File: config.mk
export PLATFORM = asap7
export DESIGN_NAME = pipeline_hazard_controller
export DESIGN_NICKNAME = d
export VERILOG_FILES = /design/src/rtl/pipeline_ctrl_pkg.sv /design/src/rtl/div_busy_timer.sv /design/src/rtl/pipeline_hazard_controller.sv
export SDC_FILE = /design/constraint.sdc
export NUM_CORES = 1
export LEC_CHECK = 0
export ABC_CLOCK_PERIOD_IN_PS = 465
export BUFFER_PORTS_ARGS = -buffer_cell BUFx2_ASAP7_75t_R
export CORE_MARGIN = 1.2
export CORE_UTILIZATION = 49
export CORNER = TC
export CTS_BUF_LIST = BUFx8_ASAP7_75t_R
export DETAILED_ROUTE_END_ITERATION = 8
export GPL_TIMING_DRIVEN = 0
export PLACE_DENSITY_LB_ADDON = 0.2
export SLEW_MARGIN = 10
export SYNTH_ARGS = -nofsm -noshare
export SYNTH_HDL_FRONTEND = slang
export SYNTH_HIERARCHICAL = 1
export SYNTH_MINIMUM_KEEP_SIZE = 0
export SYNTH_SLANG_ARGS = --single-unit
File: constraint.sdc
# times in ps, capacitances in fF
create_clock -name clk -period 465 [get_ports clk]
set_input_delay 0 -clock clk [delete_from_list [all_inputs] [get_ports clk]]
set_output_delay 0 -clock clk [all_outputs]
set_load 1 [all_outputs]
File: src/rtl/pipeline_ctrl_pkg.sv
// Shared definitions for the pipeline hazard controller: register-index width,
// default divide latency and the divide-timer state encoding.
package pipeline_ctrl_pkg;

  localparam int REG_ADDR_W          = 4;
  localparam int DIV_LATENCY_DEFAULT = 8;

  typedef logic [0:0] div_state_t;

  localparam div_state_t ST_RUN      = 1'b0;
  localparam div_state_t ST_DIV_BUSY = 1'b1;

endpackage

File: src/rtl/div_busy_timer.sv
// Divide occupancy timer: holds EX busy for DIV_LATENCY-1 cycles after a
// divide is accepted into EX.
module div_busy_timer #(
  parameter int DIV_LATENCY = pipeline_ctrl_pkg::DIV_LATENCY_DEFAULT
) (
  input  logic clk,
  input  logic reset,
  input  logic start,
  output logic busy
);
  import pipeline_ctrl_pkg::*;

  div_state_t state;
  logic [7:0] div_cnt;

  // NOTE: sequential state uses non-blocking assignments so every flop samples
  // pre-edge values regardless of statement order.
  always_ff @(posedge clk or negedge reset) begin
    if (!reset) begin
      state   <= ST_RUN;
      div_cnt <= 8'd0;
    end else begin
      case (state)
        ST_RUN: begin
          if (start) begin
            state   <= ST_DIV_BUSY;
            div_cnt <= 8'(DIV_LATENCY - 1);
          end
        end
        default: begin
          if (div_cnt == 8'd1) begin
            state   <= ST_RUN;
            div_cnt <= 8'd0;
          end else begin
            div_cnt <= div_cnt - 8'd1;
          end
        end
      endcase
    end
  end

  assign busy = (state == ST_DIV_BUSY);

endmodule

File: src/rtl/pipeline_hazard_controller.sv
// Pipeline stall/flush controller: load-use interlock, taken-branch flush and
// multi-cycle divide occupancy of EX, plus a saturating stall counter.
module pipeline_hazard_controller #(
  parameter int DIV_LATENCY = pipeline_ctrl_pkg::DIV_LATENCY_DEFAULT,
  parameter int REG_ADDR_W  = pipeline_ctrl_pkg::REG_ADDR_W
) (
  input  logic                  clk,
  input  logic                  reset,
  input  logic                  of_valid,
  input  logic [REG_ADDR_W-1:0] of_rs1,
  input  logic [REG_ADDR_W-1:0] of_rs2,
  input  logic                  of_use_rs1,
  input  logic                  of_use_rs2,
  input  logic [REG_ADDR_W-1:0] of_rd,
  input  logic                  of_writes_rd,
  input  logic                  of_is_load,
  input  logic                  of_is_div,
  input  logic                  is_Branch_Taken,
  output logic                  pc_en,
  output logic                  if_of_en,
  output logic                  if_of_flush,
  output logic                  of_ex_bubble,
  output logic                  ex_busy,
  output logic [15:0]           stall_cycles
);
  import pipeline_ctrl_pkg::*;

  logic                  ex_valid;
  logic [REG_ADDR_W-1:0] ex_rd;
  logic                  ex_writes_rd;
  logic                  ex_is_load;

  logic run;
  logic load_use;
  logic div_start;

  assign run = ~ex_busy;

  assign load_use = run & of_valid & ex_valid & ex_is_load & ex_writes_rd &
                    ((of_use_rs1 & (of_rs1 == ex_rd)) |
                     (of_use_rs2 & (of_rs2 == ex_rd)));

  // A divide is only accepted when it actually moves into EX this edge.
  assign div_start = run & of_valid & of_is_div & ~of_ex_bubble;

  div_busy_timer #(
    .DIV_LATENCY (DIV_LATENCY)
  ) u_div_busy_timer (
    .clk   (clk),
    .reset (reset),
    .start (div_start),
    .busy  (ex_busy)
  );

  // NOTE: every output gets a default first so no path through the block can
  // leave a value unassigned and infer a latch.
  always_comb begin
    pc_en        = 1'b1;
    if_of_en     = 1'b1;
    if_of_flush  = 1'b0;
    of_ex_bubble = 1'b0;
    if (!reset) begin
      pc_en        = 1'b0;
      if_of_en     = 1'b0;
      if_of_flush  = 1'b1;
      of_ex_bubble = 1'b1;
    end else if (ex_busy) begin
      pc_en    = 1'b0;
      if_of_en = 1'b0;
    end else if (is_Branch_Taken) begin
      // Redirect wins over a load-use stall: the dependent instruction is squashed.
      if_of_flush  = 1'b1;
      of_ex_bubble = 1'b1;
    end else if (load_use) begin
      pc_en        = 1'b0;
      if_of_en     = 1'b0;
      of_ex_bubble = 1'b1;
    end
  end

  always_ff @(posedge clk or negedge reset) begin
    if (!reset) begin
      ex_valid     <= 1'b0;
      ex_rd        <= '0;
      ex_writes_rd <= 1'b0;
      ex_is_load   <= 1'b0;
    end else if (run) begin
      ex_valid     <= of_valid & ~of_ex_bubble;
      ex_rd        <= of_rd;
      ex_writes_rd <= of_writes_rd;
      ex_is_load   <= of_is_load;
    end
  end

  always_ff @(posedge clk or negedge reset) begin
    if (!reset) begin
      stall_cycles <= 16'd0;
    end else if (!pc_en && (stall_cycles != 16'hFFFF)) begin
      stall_cycles <= stall_cycles + 16'd1;
    end
  end

endmodule

==> results of run 1 <==
==> flip-flops by register name, indices dropped and copies added, names as in the netlist <==
signal / cells
ex_writes_rd: 1
ex_valid: 1
u_div_busy_timer/div_cnt: 8
ex_rd: 4
stall_cycles: 16
ex_is_load: 1
u_div_busy_timer/busy: 1
==> path summary, 6_finish.rpt <==
| check | start | end | slack, ps | cells after the start |
|---|---|---|---|---|
| max | stall_cycles[0] | stall_cycles[8] | 129 | 7 |
| min | of_rd[3] | ex_rd[3] | 7 | 5 |
| max reg2reg | stall_cycles[0] | stall_cycles[8] | 129 | 7 |
| min reg2reg | ex_is_load | ex_is_load | 56 | 1 |
| max in group asynchronous | reset | ex_rd[0] | 419 | 3 |
| min in group asynchronous | reset | stall_cycles[10] | 17 | 3 |
==> routing by layer <==
metal  global-route usage (%)  up-vias
M1                          -      717
M2                       12.8      981
M3                       13.0       97
M4                       3.56       23
M5                       2.25        0
M6                          0        0
M7                          0        -
==> critical path: cells and delay by family (launching register included) <==
family                 cells  cell delay, ps
buffers and inverters      1              25
flip-flops                 1              71
AO/OA/AOI/OAI              1              24
AND/OR/NAND/NOR            4             183
XOR/XNOR                   1              12
==> cell usage in the layout (no fill, tap or decap), types with 2 or more instances in the layout <==
| cell type | count |
|---|---|
| XNOR2x1_ASAP7_75t_R | 5 |
| AO21x2_ASAP7_75t_R | 2 |
| XNOR2x2_ASAP7_75t_R | 12 |
| INVx1_ASAP7_75t_R | 34 |
| OAI21x1_ASAP7_75t_R | 9 |
| BUFx8_ASAP7_75t_R | 7 |
| OR3x1_ASAP7_75t_R | 4 |
| AOI211x1_ASAP7_75t_R | 2 |
| OR4x1_ASAP7_75t_R | 2 |
| AND3x2_ASAP7_75t_R | 3 |
| NOR2x1_ASAP7_75t_R | 9 |
| BUFx6f_ASAP7_75t_R | 2 |
| DFFASRHQNx1_ASAP7_75t_R | 32 |
| AO32x1_ASAP7_75t_R | 2 |
| TIEHIx1_ASAP7_75t_R | 32 |
| AND4x2_ASAP7_75t_R | 3 |
| AND2x2_ASAP7_75t_R | 6 |
| AO21x1_ASAP7_75t_R | 3 |
| NAND2x1_ASAP7_75t_R | 10 |
| AOI21x1_ASAP7_75t_R | 4 |
| OA21x2_ASAP7_75t_R | 6 |
| OR5x1_ASAP7_75t_R | 7 |
| BUFx2_ASAP7_75t_R | 58 |
| AND3x1_ASAP7_75t_R | 7 |
| OR2x2_ASAP7_75t_R | 2 |
| AND4x1_ASAP7_75t_R | 3 |
==> where the power goes <==
group          switching (mW)  internal, mW  total (mW)
Clock                  0.0269        0.0508      0.0777
Sequential                  0        0.0621      0.0621
Combinational         0.00589       0.00568      0.0116
==> layout make-up <==
class	instances	area, sq um
Tie cell	32	1.40
Buffer	4	0.437
Fill cell	296	16.6
Tap cell	52	1.52
Inverter	35	1.60
Sequential cell	32	12.1
Multi-Input combinational cell	102	11.4
Timing Repair Buffer	56	4.08
Clock buffer	7	1.22
==> logic make-up after synthesis <==
| group | after synthesis | synth area share [%] |
|---|---|---|
| xor gates and xnor gates | 17 | 10.9 |
| buffers and inverters | 39 | 7.94 |
| and+or+nand+nor | 56 | 20.6 |
| AOI/OAI and AO/OA | 29 | 13.0 |
| other | 2 | 0.340 |
| DFF | 32 | 47.2 |
==> repair_timing <==
| item | CTS | global route |
|---|---|---|
| endpoints found under the hold margin | 39 | 0 |
| endpoints found under the setup margin | 0 | 0 |
| hold buffers | 15 | 0 |
==> flow_summary.json, run 1 <==
{
  "outcome": "complete, no violations",
  "vias_per_cell": 5.68,
  "fin_total_pwr_mw": 0.151,
  "criticalPathCategory": "register to register",
  "setup_tns_ps": 0,
  "routed.top_layer": "M5",
  "critPathArrivalTime_ps": 363,
  "synth-seq-cells": 32,
  "synth_area_leaders": "DFFASRHQNx1_ASAP7_75t_R (47%), XNOR2x2_ASAP7_75t_R (7.5%), INVx1_ASAP7_75t_R (5.8%), OAI21x1_ASAP7_75t_R (4.1%), NAND2x1_ASAP7_75t_R (3.4%)",
  "crit_path_top_delay_cell": "DFFASRHQNx1_ASAP7_75t_R",
  "m4_length_um": 53,
  "clock_tree.htree_level_count": 2,
  "worstPathCellList": "OR5x1, OR5x1, OR4x1, OA21x2, BUFx6f, AND3x2, XNOR2x1",
  "cts.sinks": 32,
  "asyncSetResetFlopFracSynth_pct": 100,
  "grt_first_pass_wirelength_um": 759,
  "synth_most_common_cell": "INVx1_ASAP7_75t_R",
  "synth_area_leader_cell": "DFFASRHQNx1_ASAP7_75t_R",
  "setup_repair_after_global_routing_missed_its_margin": "no",
  "timing.slew.headroom_pct": 57.7,
  "io_pins": 42,
  "wl_per_cell_um": 1.42,
  "p_leak_nw": 29.2,
  "fp.dieArea_sq_um": 93.0,
  "whs_ps": 7.22,
  "critical_path.most_common_cell": "OR5x1_ASAP7_75t_R",
  "synthToLayoutAreaGrowth_pct": 31.6,
  "synth_area_per_cell_sq_um": 0.147,
  "finalClockSkew_ps": 1.83,
  "holdCritPathClass": "input pin to register",
  "dp_hpwl_um": 343,
  "critical-path-max-stage-delay_ps": 71,
  "pre_cts_worst_setup_slack_ps": 124,
  "drt_iter0_drc": 33,
  "post_cts_setup_buffer_count": 0,
  "worst_setup_path_start_kind": "register",
  "synth.top_cell.area_share_pct": 47.2,
  "post-route-util_pct": 67.1,
  "irDropWorstVdd_mv": 2.05,
  "final.setup.worst_slack_ps": 129,
  "crit_path_max_fanout": 10,
  "route.vias.total": 1818,
  "area_of_all_placed_cells_without_fillers_sq_um": 33.8,
  "synth.yosys.warnings": 33,
  "cts_tree": "done",
  "largest_net_degree_at_the_start_of_global_routing": 33,
  "detailedRoute.firstPassIterationCount": 3,
  "max_slew.worst_pin.slew_ps": 135,
  "die_w_um": 9.64,
  "final_report_setup_violation_count": 0,
  "die-height_um": 9.64,
  "cp.required_ps": 493,
  "post_cts_resize_count": 0,
  "maximum_clock_insertion_buffer_count": 2,
  "grt_total_usage_pct": 6.46,
  "fp-row-count": 26,
  "gp_congestion": 0.514,
  "netlist_instances": 175,
  "initial_core_util_pct": 51.0,
  "m3_length_um": 218,
  "end_kind": "register",
  "power.density_nw_per_um2": 4470,
  "n_antenna_cell": 0,
  "post_synth_most_frequent_cells": "INVx1_ASAP7_75t_R (34), DFFASRHQNx1_ASAP7_75t_R (32), XNOR2x2_ASAP7_75t_R (12)",
  "ys_dominant_reg_cell": "DFFASRHQNx1_ASAP7_75t_R",
  "fraction_of_final_layout_cells_with_drive_strength_greater_than_1_pct": 38.4,
  "route.final.wire_length_um": 455,
  "unique_cell_type_count_in_the_yosys_netlist": 27,
  "report.final.hold_viol_count": 0,
  "max_freq_mhz": 2980,
  "fp.coreArea_sq_um": 50.4,
  "final_net_count": 289,
  "antenna_violating_nets_post_route": 0,
  "synth-seq-area-share_pct": 47.2,
  "first_global_vias": 1800,
  "root_buffer": "BUFx8_ASAP7_75t_R",
  "final.period_utilization_pct": 72.2,
  "drc_errors": 0,
  "maxSlewViolCount": 0,
  "port_buffers": 41,
  "cts_inserted_buffers": 5,
  "cts.reportedPaths.clkPinSlew_ps": 14,
  "final_cell_count_no_fill": 320,
  "period_minus_slack_ps": 336,
  "m2Wirelength_um": 164,
  "insertion_delay_ps": 46,
  "placedInstanceArea_sq_um": 31.5,
  "synth_cell_area_sq_um": 25.7,
  "dp_cells": 298,
  "max_cap_violation_count": 0,
  "grt-ovfl-total": 0
}
Power figures use the tool's default switching activity.
==> inputs of run 2 (changes only) <==
--- a/config.mk
+++ b/config.mk
@@ -5,7 +5,8 @@
 export SDC_FILE = /design/constraint.sdc
 export NUM_CORES = 1
 export LEC_CHECK = 0
-export ABC_CLOCK_PERIOD_IN_PS = 465
+export ABC_AREA = 1
+export ABC_CLOCK_PERIOD_IN_PS = 287
 export BUFFER_PORTS_ARGS = -buffer_cell BUFx2_ASAP7_75t_R
 export CORE_MARGIN = 1.2
 export CORE_UTILIZATION = 49
==> constraint.sdc (replaced) <==
# times in ps, capacitances in fF
create_clock -name clk -period 287 [get_ports clk]
set_input_delay 0 -clock clk [delete_from_list [all_inputs] [get_ports clk]]
set_output_delay 0 -clock clk [all_outputs]
set_load 1 [all_outputs]
==> run 2 against run 1 <==
  * The run now ends with negative setup slack unresolved
  * Largest power group is now combinational cells
  * Final area is 39% higher
  * Sequential power grew to 3.8 times the previous value
  * Sequential share of layout area decreased by 10 points
  * Worst setup slack worse by 160 ps
  * Utilization up 3.5 points
  * Highest routed layer unchanged
==> flow_summary.json, run 2 <==
{
  "fin_total_pwr_mw": 0.818,
  "end_kind": "register",
  "irDropWorstVdd_mv": 4.11,
  "period_minus_slack_ps": 317,
  "first_global_vias": 2355,
  "grt-ovfl-total": 0,
  "internal-power_mw": 0.486,
  "power.density_nw_per_um2": 17400,
  "seqPwrFrac_pct": 28.8,
  "power.net_switching_mw": 0.331,
  "clock_tree.htree_level_count": 2,
  "synth_cell_area_sq_um": 33.5,
  "crit-reg2reg-launch": "ex_rd[1]",
  "global_routing_m4_resource_utilization_pct": 3.01,
  "cts.reportedPaths.clkPinSlew_ps": 15,
  "antenna_violating_nets_post_route": 0,
  "ys_dominant_reg_cell": "DFFASRHQNx1_ASAP7_75t_R",
  "setup_repair_after_global_routing_missed_its_margin": "yes",
  "criticalPathCategory": "register to register",
  "unique_cell_type_count_in_the_yosys_netlist": 33,
  "gp_congestion": 0.541,
  "synth.yosys.warnings": 33,
  "critPathLaunch": "ex_rd[1]",
  "synth_area_leaders": "DFFASRHQNx1_ASAP7_75t_R (36%), NOR2x1_ASAP7_75t_R (8.6%), NAND3x1_ASAP7_75t_R (7.2%), XOR2x2_ASAP7_75t_R (7.2%), NAND2x1_ASAP7_75t_R (7.1%)",
  "largest_regs": "stall_cycles (16), u_div_busy_timer/div_cnt (8), ex_rd (4)",
  "fp.coreArea_sq_um": 66.5,
  "port_buffers": 41,
  "most-common-layout-cells": "BUFx2_ASAP7_75t_R (54), NOR2x1_ASAP7_75t_R (32), DFFASRHQNx1_ASAP7_75t_R (32), TIEHIx1_ASAP7_75t_R (32), BUFx3_ASAP7_75t_R (31)",
  "asyncSetResetFlopFracSynth_pct": 100,
  "worst-r2r-cell-count": 11,
  "maximum_clock_insertion_buffer_count": 2,
  "drc_errors": 0,
  "fp.dieArea_sq_um": 114,
  "route.final.wire_length_um": 624,
  "root_buffer": "BUFx8_ASAP7_75t_R",
  "pre_cts_worst_setup_slack_ps": -79.5,
  "synth-seq-area-share_pct": 36.2,
  "finalClockSkew_ps": 2.41,
  "part_of_the_power_in_the_clock_network_pct": 14.1,
  "timing.slew.headroom_pct": 54.3,
  "largest_net_degree_at_the_start_of_global_routing": 33,
  "synth_most_common_cell": "NOR2x1_ASAP7_75t_R",
  "whs_ps": 5.70,
  "dp_cells": 367,
  "grt_total_usage_pct": 7.06,
  "m3_usage_pct": 14.6,
  "final_cell_count_no_fill": 426,
  "post-route-util_pct": 70.6,
  "drt_iter0_drc": 40,
  "synthToLayoutAreaGrowth_pct": 40.1,
  "dp_hpwl_um": 419,
  "synth_area_per_cell_sq_um": 0.142,
  "critPathArrivalTime_ps": 348,
  "io_pins": 42,
  "worst-r2r-setup-slack_ps": -30,
  "cts_inserted_buffers": 5,
  "route.vias.total": 2372,
  "max_cap_violation_count": 0,
  "die-height_um": 10.7,
  "synth-seq-cells": 32,
  "maxSlewViolCount": 0,
  "setup_tns_ps": -173,
  "final_report_setup_violation_count": 21,
  "netSwitchingFraction_pct": 40.5,
  "n_antenna_cell": 0,
  "max_slew.worst_pin.slew_ps": 146,
  "holdCritPathClass": "input pin to register",
  "crit_path_max_fanout": 6,
  "worst_setup_path_start_kind": "register",
  "grt_first_pass_wirelength_um": 1020,
  "cp.required_ps": 317,
  "wl_per_cell_um": 1.46,
  "post_synth_most_frequent_cells": "NOR2x1_ASAP7_75t_R (33), DFFASRHQNx1_ASAP7_75t_R (32), NAND2x1_ASAP7_75t_R (27)",
  "p_leak_nw": 39.0,
  "die_w_um": 10.7,
  "area_of_all_placed_cells_without_fillers_sq_um": 46.9,
  "r2r_end": "u_div_busy_timer/div_cnt[3]",
  "outcome": "complete, but fails checks",
  "initial_core_util_pct": 50.4,
  "fp-row-count": 30,
  "synth.top_cell.area_share_pct": 36.2,
  "report.final.hold_viol_count": 0,
  "vias_per_cell": 5.57,
  "fraction_of_final_layout_cells_with_drive_strength_greater_than_1_pct": 44.3,
  "flip_flop_count_of_the_largest_register_all_copies_and_words_added": 16,
  "synth_area_leader_cell": "DFFASRHQNx1_ASAP7_75t_R",
  "grt_busiest_layer": "M3",
  "final.period_utilization_pct": 111,
  "regMostFlops": "stall_cycles",
  "placedInstanceArea_sq_um": 39.9,
  "max_freq_mhz": 3150,
  "cts_tree": "done",
  "cts.sinks": 32,
  "pwr-share-comb_pct": 57.1,
  "final.setup.worst_slack_ps": -30.2,
  "failed_checks": "negative setup slack",
  "insertion_delay_ps": 47,
  "detailedRoute.firstPassIterationCount": 3,
  "crit_end": "u_div_busy_timer/div_cnt[3]",
  "final_net_count": 386,
  "m2_usage_pct": 14.2,
  "netlist_instances": 236,
  "layout_commonest_cell": "BUFx2_ASAP7_75t_R"
}
==> run 2: cell types whose count changed in the layout (fill, tap and decap cells not counted), sizes merged, moves of 6 or more <==
cell | previous run | this run
AND3 | 10 | 4
XOR2 | 0 | 15
XNOR2 | 17 | 3
NOR2 | 9 | 38
NAND3 | 0 | 16
OAI21 | 9 | 19
BUF | 67 | 106
AO21 | 5 | 12
NAND2 | 10 | 32
OR5 | 7 | 0
==> run 2: layout make-up <==
| cell class | count | area, sq um |
|---|---|---|
| inverters | 28 | 1.41 |
| tie cells | 32 | 1.40 |
| repair buffers | 93 | 8.18 |
| clock inverters | 3 | 0.219 |
| clock buffers | 5 | 0.875 |
| fillers | 348 | 19.6 |
| well taps | 60 | 1.75 |
| plain buffers | 8 | 1.27 |
| multi-input cells | 165 | 19.7 |
| flip-flops and latches | 32 | 12.1 |
==> run 2: how the worst min path moves through the flow <==
stage | startpoint | end | cells past startpoint
3_3_place_gp | of_rd[2] | ex_rd[2] | 2
3_5_place_dp | of_is_load | ex_is_load | 2
4_1_cts | of_is_load | ex_is_load | 4
5_1_grt | of_rd[3] | ex_rd[3] | 4
6_report | of_is_load | ex_is_load | 4
2_1_floorplan | reset | ex_is_load | 0
==> run 2: power groups by stage <==
stage | registers [mW] | clock network, mW | logic (mW)
2_1_floorplan | 0.241 | 0 | 0.311
3_3_place_gp | 0.248 | 0 | 0.357
3_5_place_dp | 0.248 | 0 | 0.360
4_1_cts | 0.236 | 0.117 | 0.437
5_1_grt | 0.240 | 0.121 | 0.489
6_report | 0.236 | 0.115 | 0.467
==> run 2: repair_timing <==
item | in CTS | in global routing
gates resized for setup | 17 | 13
gates cloned | 1 | 1
setup buffers | 26 | 11
setup endpoints to repair | 28 | 28
hold buffers | 15 | 0
endpoints found under the hold margin | 39 | 0
pin swaps | 20 | 21
==> run 2: routing by layer <==
| metal | routed length (um) | vias up |
|---|---|---|
| M1 | - | 961 |
| M2 | 225 | 1285 |
| M3 | 313 | 102 |
| M4 | 59 | 24 |
| M5 | 26 | 0 |
| M6 | 0 | 0 |
| M7 | 0 | - |
==> run 2: critical path, stage by stage, from the launching register on <==
cell,delay (ps)
DFFASRHQNx1_ASAP7_75t_R,70
XOR2x2_ASAP7_75t_R,43
AND3x1_ASAP7_75t_R,27
NAND2x1_ASAP7_75t_R,11
AOI21x1_ASAP7_75t_R,15
OR2x2_ASAP7_75t_R,25
NOR2x1_ASAP7_75t_R,10
AND2x2_ASAP7_75t_R,22
AND2x4_ASAP7_75t_R,25
NOR2x1_ASAP7_75t_R,11
OA21x2_ASAP7_75t_R,22
OR2x2_ASAP7_75t_R,17
==> run 2: logic make-up (layout without fill, tap and decap cells) <==
logic type | after synthesis | in the layout | share of synthesized area, %
buffers and inverters | 37 | 137 | 7.14
AOI/OAI and AO/OA | 42 | 42 | 13.6
other | 2 | 32 | 0.261
DFF | 32 | 32 | 36.2
xor gates and xnor gates | 18 | 18 | 8.62
and+or+nand+nor | 105 | 105 | 34.1
==> inputs of run 3 (changes only) <==
--- a/config.mk
+++ b/config.mk
@@ -21,3 +21,4 @@
 export SYNTH_HIERARCHICAL = 1
 export SYNTH_MINIMUM_KEEP_SIZE = 0
 export SYNTH_SLANG_ARGS = --single-unit
+export TNS_END_PERCENT = 50
==> run 3 against run 2 <==
  * Global-route usage barely moved
  * Routed wire length up 1.9%
  * Largest power group unchanged
  * The run still ends with negative setup slack unresolved
  * Combinational power about the same
  * Sequential share of layout area rose by 0.23 points
  * Clock skew shrank 0.47 ps
  * Utilization shrank 0.64 points
  * Largest cell class unchanged
  * Flip-flop and latch count stayed put
  * Die area unchanged
  * Cell count is 0.70% higher
  * Worst hold slack improved by 1.3 ps
==> flow_summary.json, run 3 (synthesis results as in run 2) <==
{
  "setup_repair_after_global_routing_missed_its_margin": "yes",
  "final_report_setup_violation_count": 22,
  "synthToLayoutAreaGrowth_pct": 38.9,
  "end_kind": "register",
  "antenna_violating_nets_post_route": 0,
  "most-common-layout-cells": "BUFx2_ASAP7_75t_R (56), BUFx3_ASAP7_75t_R (35), NOR2x1_ASAP7_75t_R (32), DFFASRHQNx1_ASAP7_75t_R (32), TIEHIx1_ASAP7_75t_R (32)",
  "m4_length_um": 45,
  "flip_flop_count_of_the_largest_register_all_copies_and_words_added": 16,
  "io_pins": 42,
  "period_minus_slack_ps": 314,
  "failed_checks": "negative setup slack",
  "power.net_switching_mw": 0.324,
  "route.final.wire_length_um": 636,
  "port_buffers": 41,
  "dp_hpwl_um": 418,
  "area_of_all_placed_cells_without_fillers_sq_um": 46.5,
  "drt_iter0_drc": 32,
  "report.final.hold_viol_count": 0,
  "internal-power_mw": 0.484,
  "finalClockSkew_ps": 1.95,
  "grt-ovfl-total": 0,
  "largest_net_degree_at_the_start_of_global_routing": 33,
  "clock_tree.htree_level_count": 2,
  "fp.dieArea_sq_um": 114,
  "fraction_of_final_layout_cells_with_drive_strength_greater_than_1_pct": 43.6,
  "criticalPathCategory": "register to register",
  "die_w_um": 10.7,
  "power.density_nw_per_um2": 17400,
  "crit_path_max_fanout": 6,
  "max_cap_violation_count": 0,
  "whs_ps": 7.01,
  "multi_input_area_sq_um": 19.3,
  "die-height_um": 10.7,
  "first_global_vias": 2399,
  "seqCellArea_sq_um": 12.1,
  "dp_cells": 367,
  "n_antenna_cell": 0,
  "maxSlewViolCount": 0,
  "critPathArrivalTime_ps": 343,
  "cts.sinks": 32,
  "grt_first_pass_wirelength_um": 1030,
  "insertion_delay_ps": 47,
  "seqPwrFrac_pct": 28.9,
  "maximum_clock_insertion_buffer_count": 2,
  "setup_tns_ps": -159,
  "pre_cts_worst_setup_slack_ps": -80.2,
  "max_slew.worst_pin.slew_ps": 144,
  "holdCritPathClass": "input pin to register",
  "gp_congestion": 0.544,
  "cp.required_ps": 317,
  "drc_errors": 0,
  "cts_tree": "done",
  "final_cell_count_no_fill": 429,
  "final.setup.worst_slack_ps": -26.6,
  "root_buffer": "BUFx8_ASAP7_75t_R",
  "m3_length_um": 320,
  "final.fill_count": 329,
  "vias_per_cell": 5.72,
  "grt_total_usage_pct": 7.02,
  "largest_regs": "stall_cycles (16), u_div_busy_timer/div_cnt (8), ex_rd (4)",
  "initial_core_util_pct": 50.4,
  "regMostFlops": "stall_cycles",
  "irDropWorstVdd_mv": 3.60,
  "wl_per_cell_um": 1.48,
  "cts.reportedPaths.clkPinSlew_ps": 14,
  "fp-row-count": 30,
  "fin_total_pwr_mw": 0.808,
  "max_freq_mhz": 3190,
  "outcome": "complete, but fails checks",
  "fp.coreArea_sq_um": 66.5,
  "placedInstanceArea_sq_um": 39.8,
  "detailedRoute.firstPassIterationCount": 2,
  "pwr-share-comb_pct": 57.9,
  "final_net_count": 390,
  "netSwitchingFraction_pct": 40.1,
  "p_leak_nw": 38.5,
  "timing.slew.headroom_pct": 54.9,
  "worst_setup_path_start_kind": "register",
  "part_of_the_power_in_the_clock_network_pct": 13.2,
  "layout_commonest_cell": "BUFx2_ASAP7_75t_R",
  "cts_inserted_buffers": 5,
  "m2Wirelength_um": 235,
  "post-route-util_pct": 70.0,
  "route.vias.total": 2453,
  "final.period_utilization_pct": 109
}
[run 3: cell count changes in the layout (fill, tap and decap cells not counted), sizes merged]
cell	delta
BUF	+4
INV	-1
[run 3: power groups by stage]
| stage | registers, mW | clock network (mW) | logic (mW) |
|---|---|---|---|
| final | 0.234 | 0.107 | 0.467 |
| after global routing | 0.238 | 0.112 | 0.490 |
| after CTS | 0.234 | 0.109 | 0.438 |
| after detailed placement | 0.247 | 0 | 0.358 |
| after global placement | 0.247 | 0 | 0.355 |
| after floorplan | 0.241 | 0 | 0.309 |
[run 3: final timing paths]
check,start,to,slack [ps],depth (start not counted)
max,ex_rd[3],u_div_busy_timer/div_cnt[3],-27,11
min,of_rd[0],ex_rd[0],7,4
max reg2reg,ex_rd[3],u_div_busy_timer/div_cnt[3],-27,11
min reg2reg,stall_cycles[14],stall_cycles[14],56,1
max in group asynchronous,reset,ex_is_load,241,3
min in group asynchronous,reset,u_div_busy_timer/div_cnt[2],12,3
[run 3: metal layers]
layer	up-vias	part of all wire [%]	track usage (%)
M5	0	5.3	2.72
M3	104	50	14.4
M7	-	0	0
M4	33	7.1	2.33
M1	971	-	-
M6	0	0	0
M2	1345	37	14.9
[run 3: timing repair]
action | 4_1_cts | 5_1_grt
hold buffers | 16 | 0
endpoints found under the setup margin | 28 | 27
setup buffers | 24 | 15
endpoints found under the hold margin | 39 | 0
gates cloned | 1 | 0
resized for setup | 21 | 4
pin swaps | 18 | 23
[run 3: final cells by class]
cell class,instances,share of cell area [%]
Multi-Input combinational cell,165,41.5
Sequential cell,32,26.1
Timing Repair Buffer,97,17.6
Tap cell,60,3.76
Inverter,28,3.04
Tie cell,32,3.01
Buffer,8,2.85
Clock buffer,5,1.88
Clock inverter,2,0.219
[run 3: worst max-delay path, cell delays in order (launching register included)]
cell and delay, ps:
DFFASRHQNx1_ASAP7_75t_R 70, XOR2x2_ASAP7_75t_R 43, AND3x1_ASAP7_75t_R 26, NAND2x1_ASAP7_75t_R 11, AOI21x1_ASAP7_75t_R 15, OR2x2_ASAP7_75t_R 24, NOR2x1_ASAP7_75t_R 10, AND2x2_ASAP7_75t_R 23
AND2x4_ASAP7_75t_R 25, NOR2x1_ASAP7_75t_R 11, OA21x2_ASAP7_75t_R 22, OR2x2_ASAP7_75t_R 17
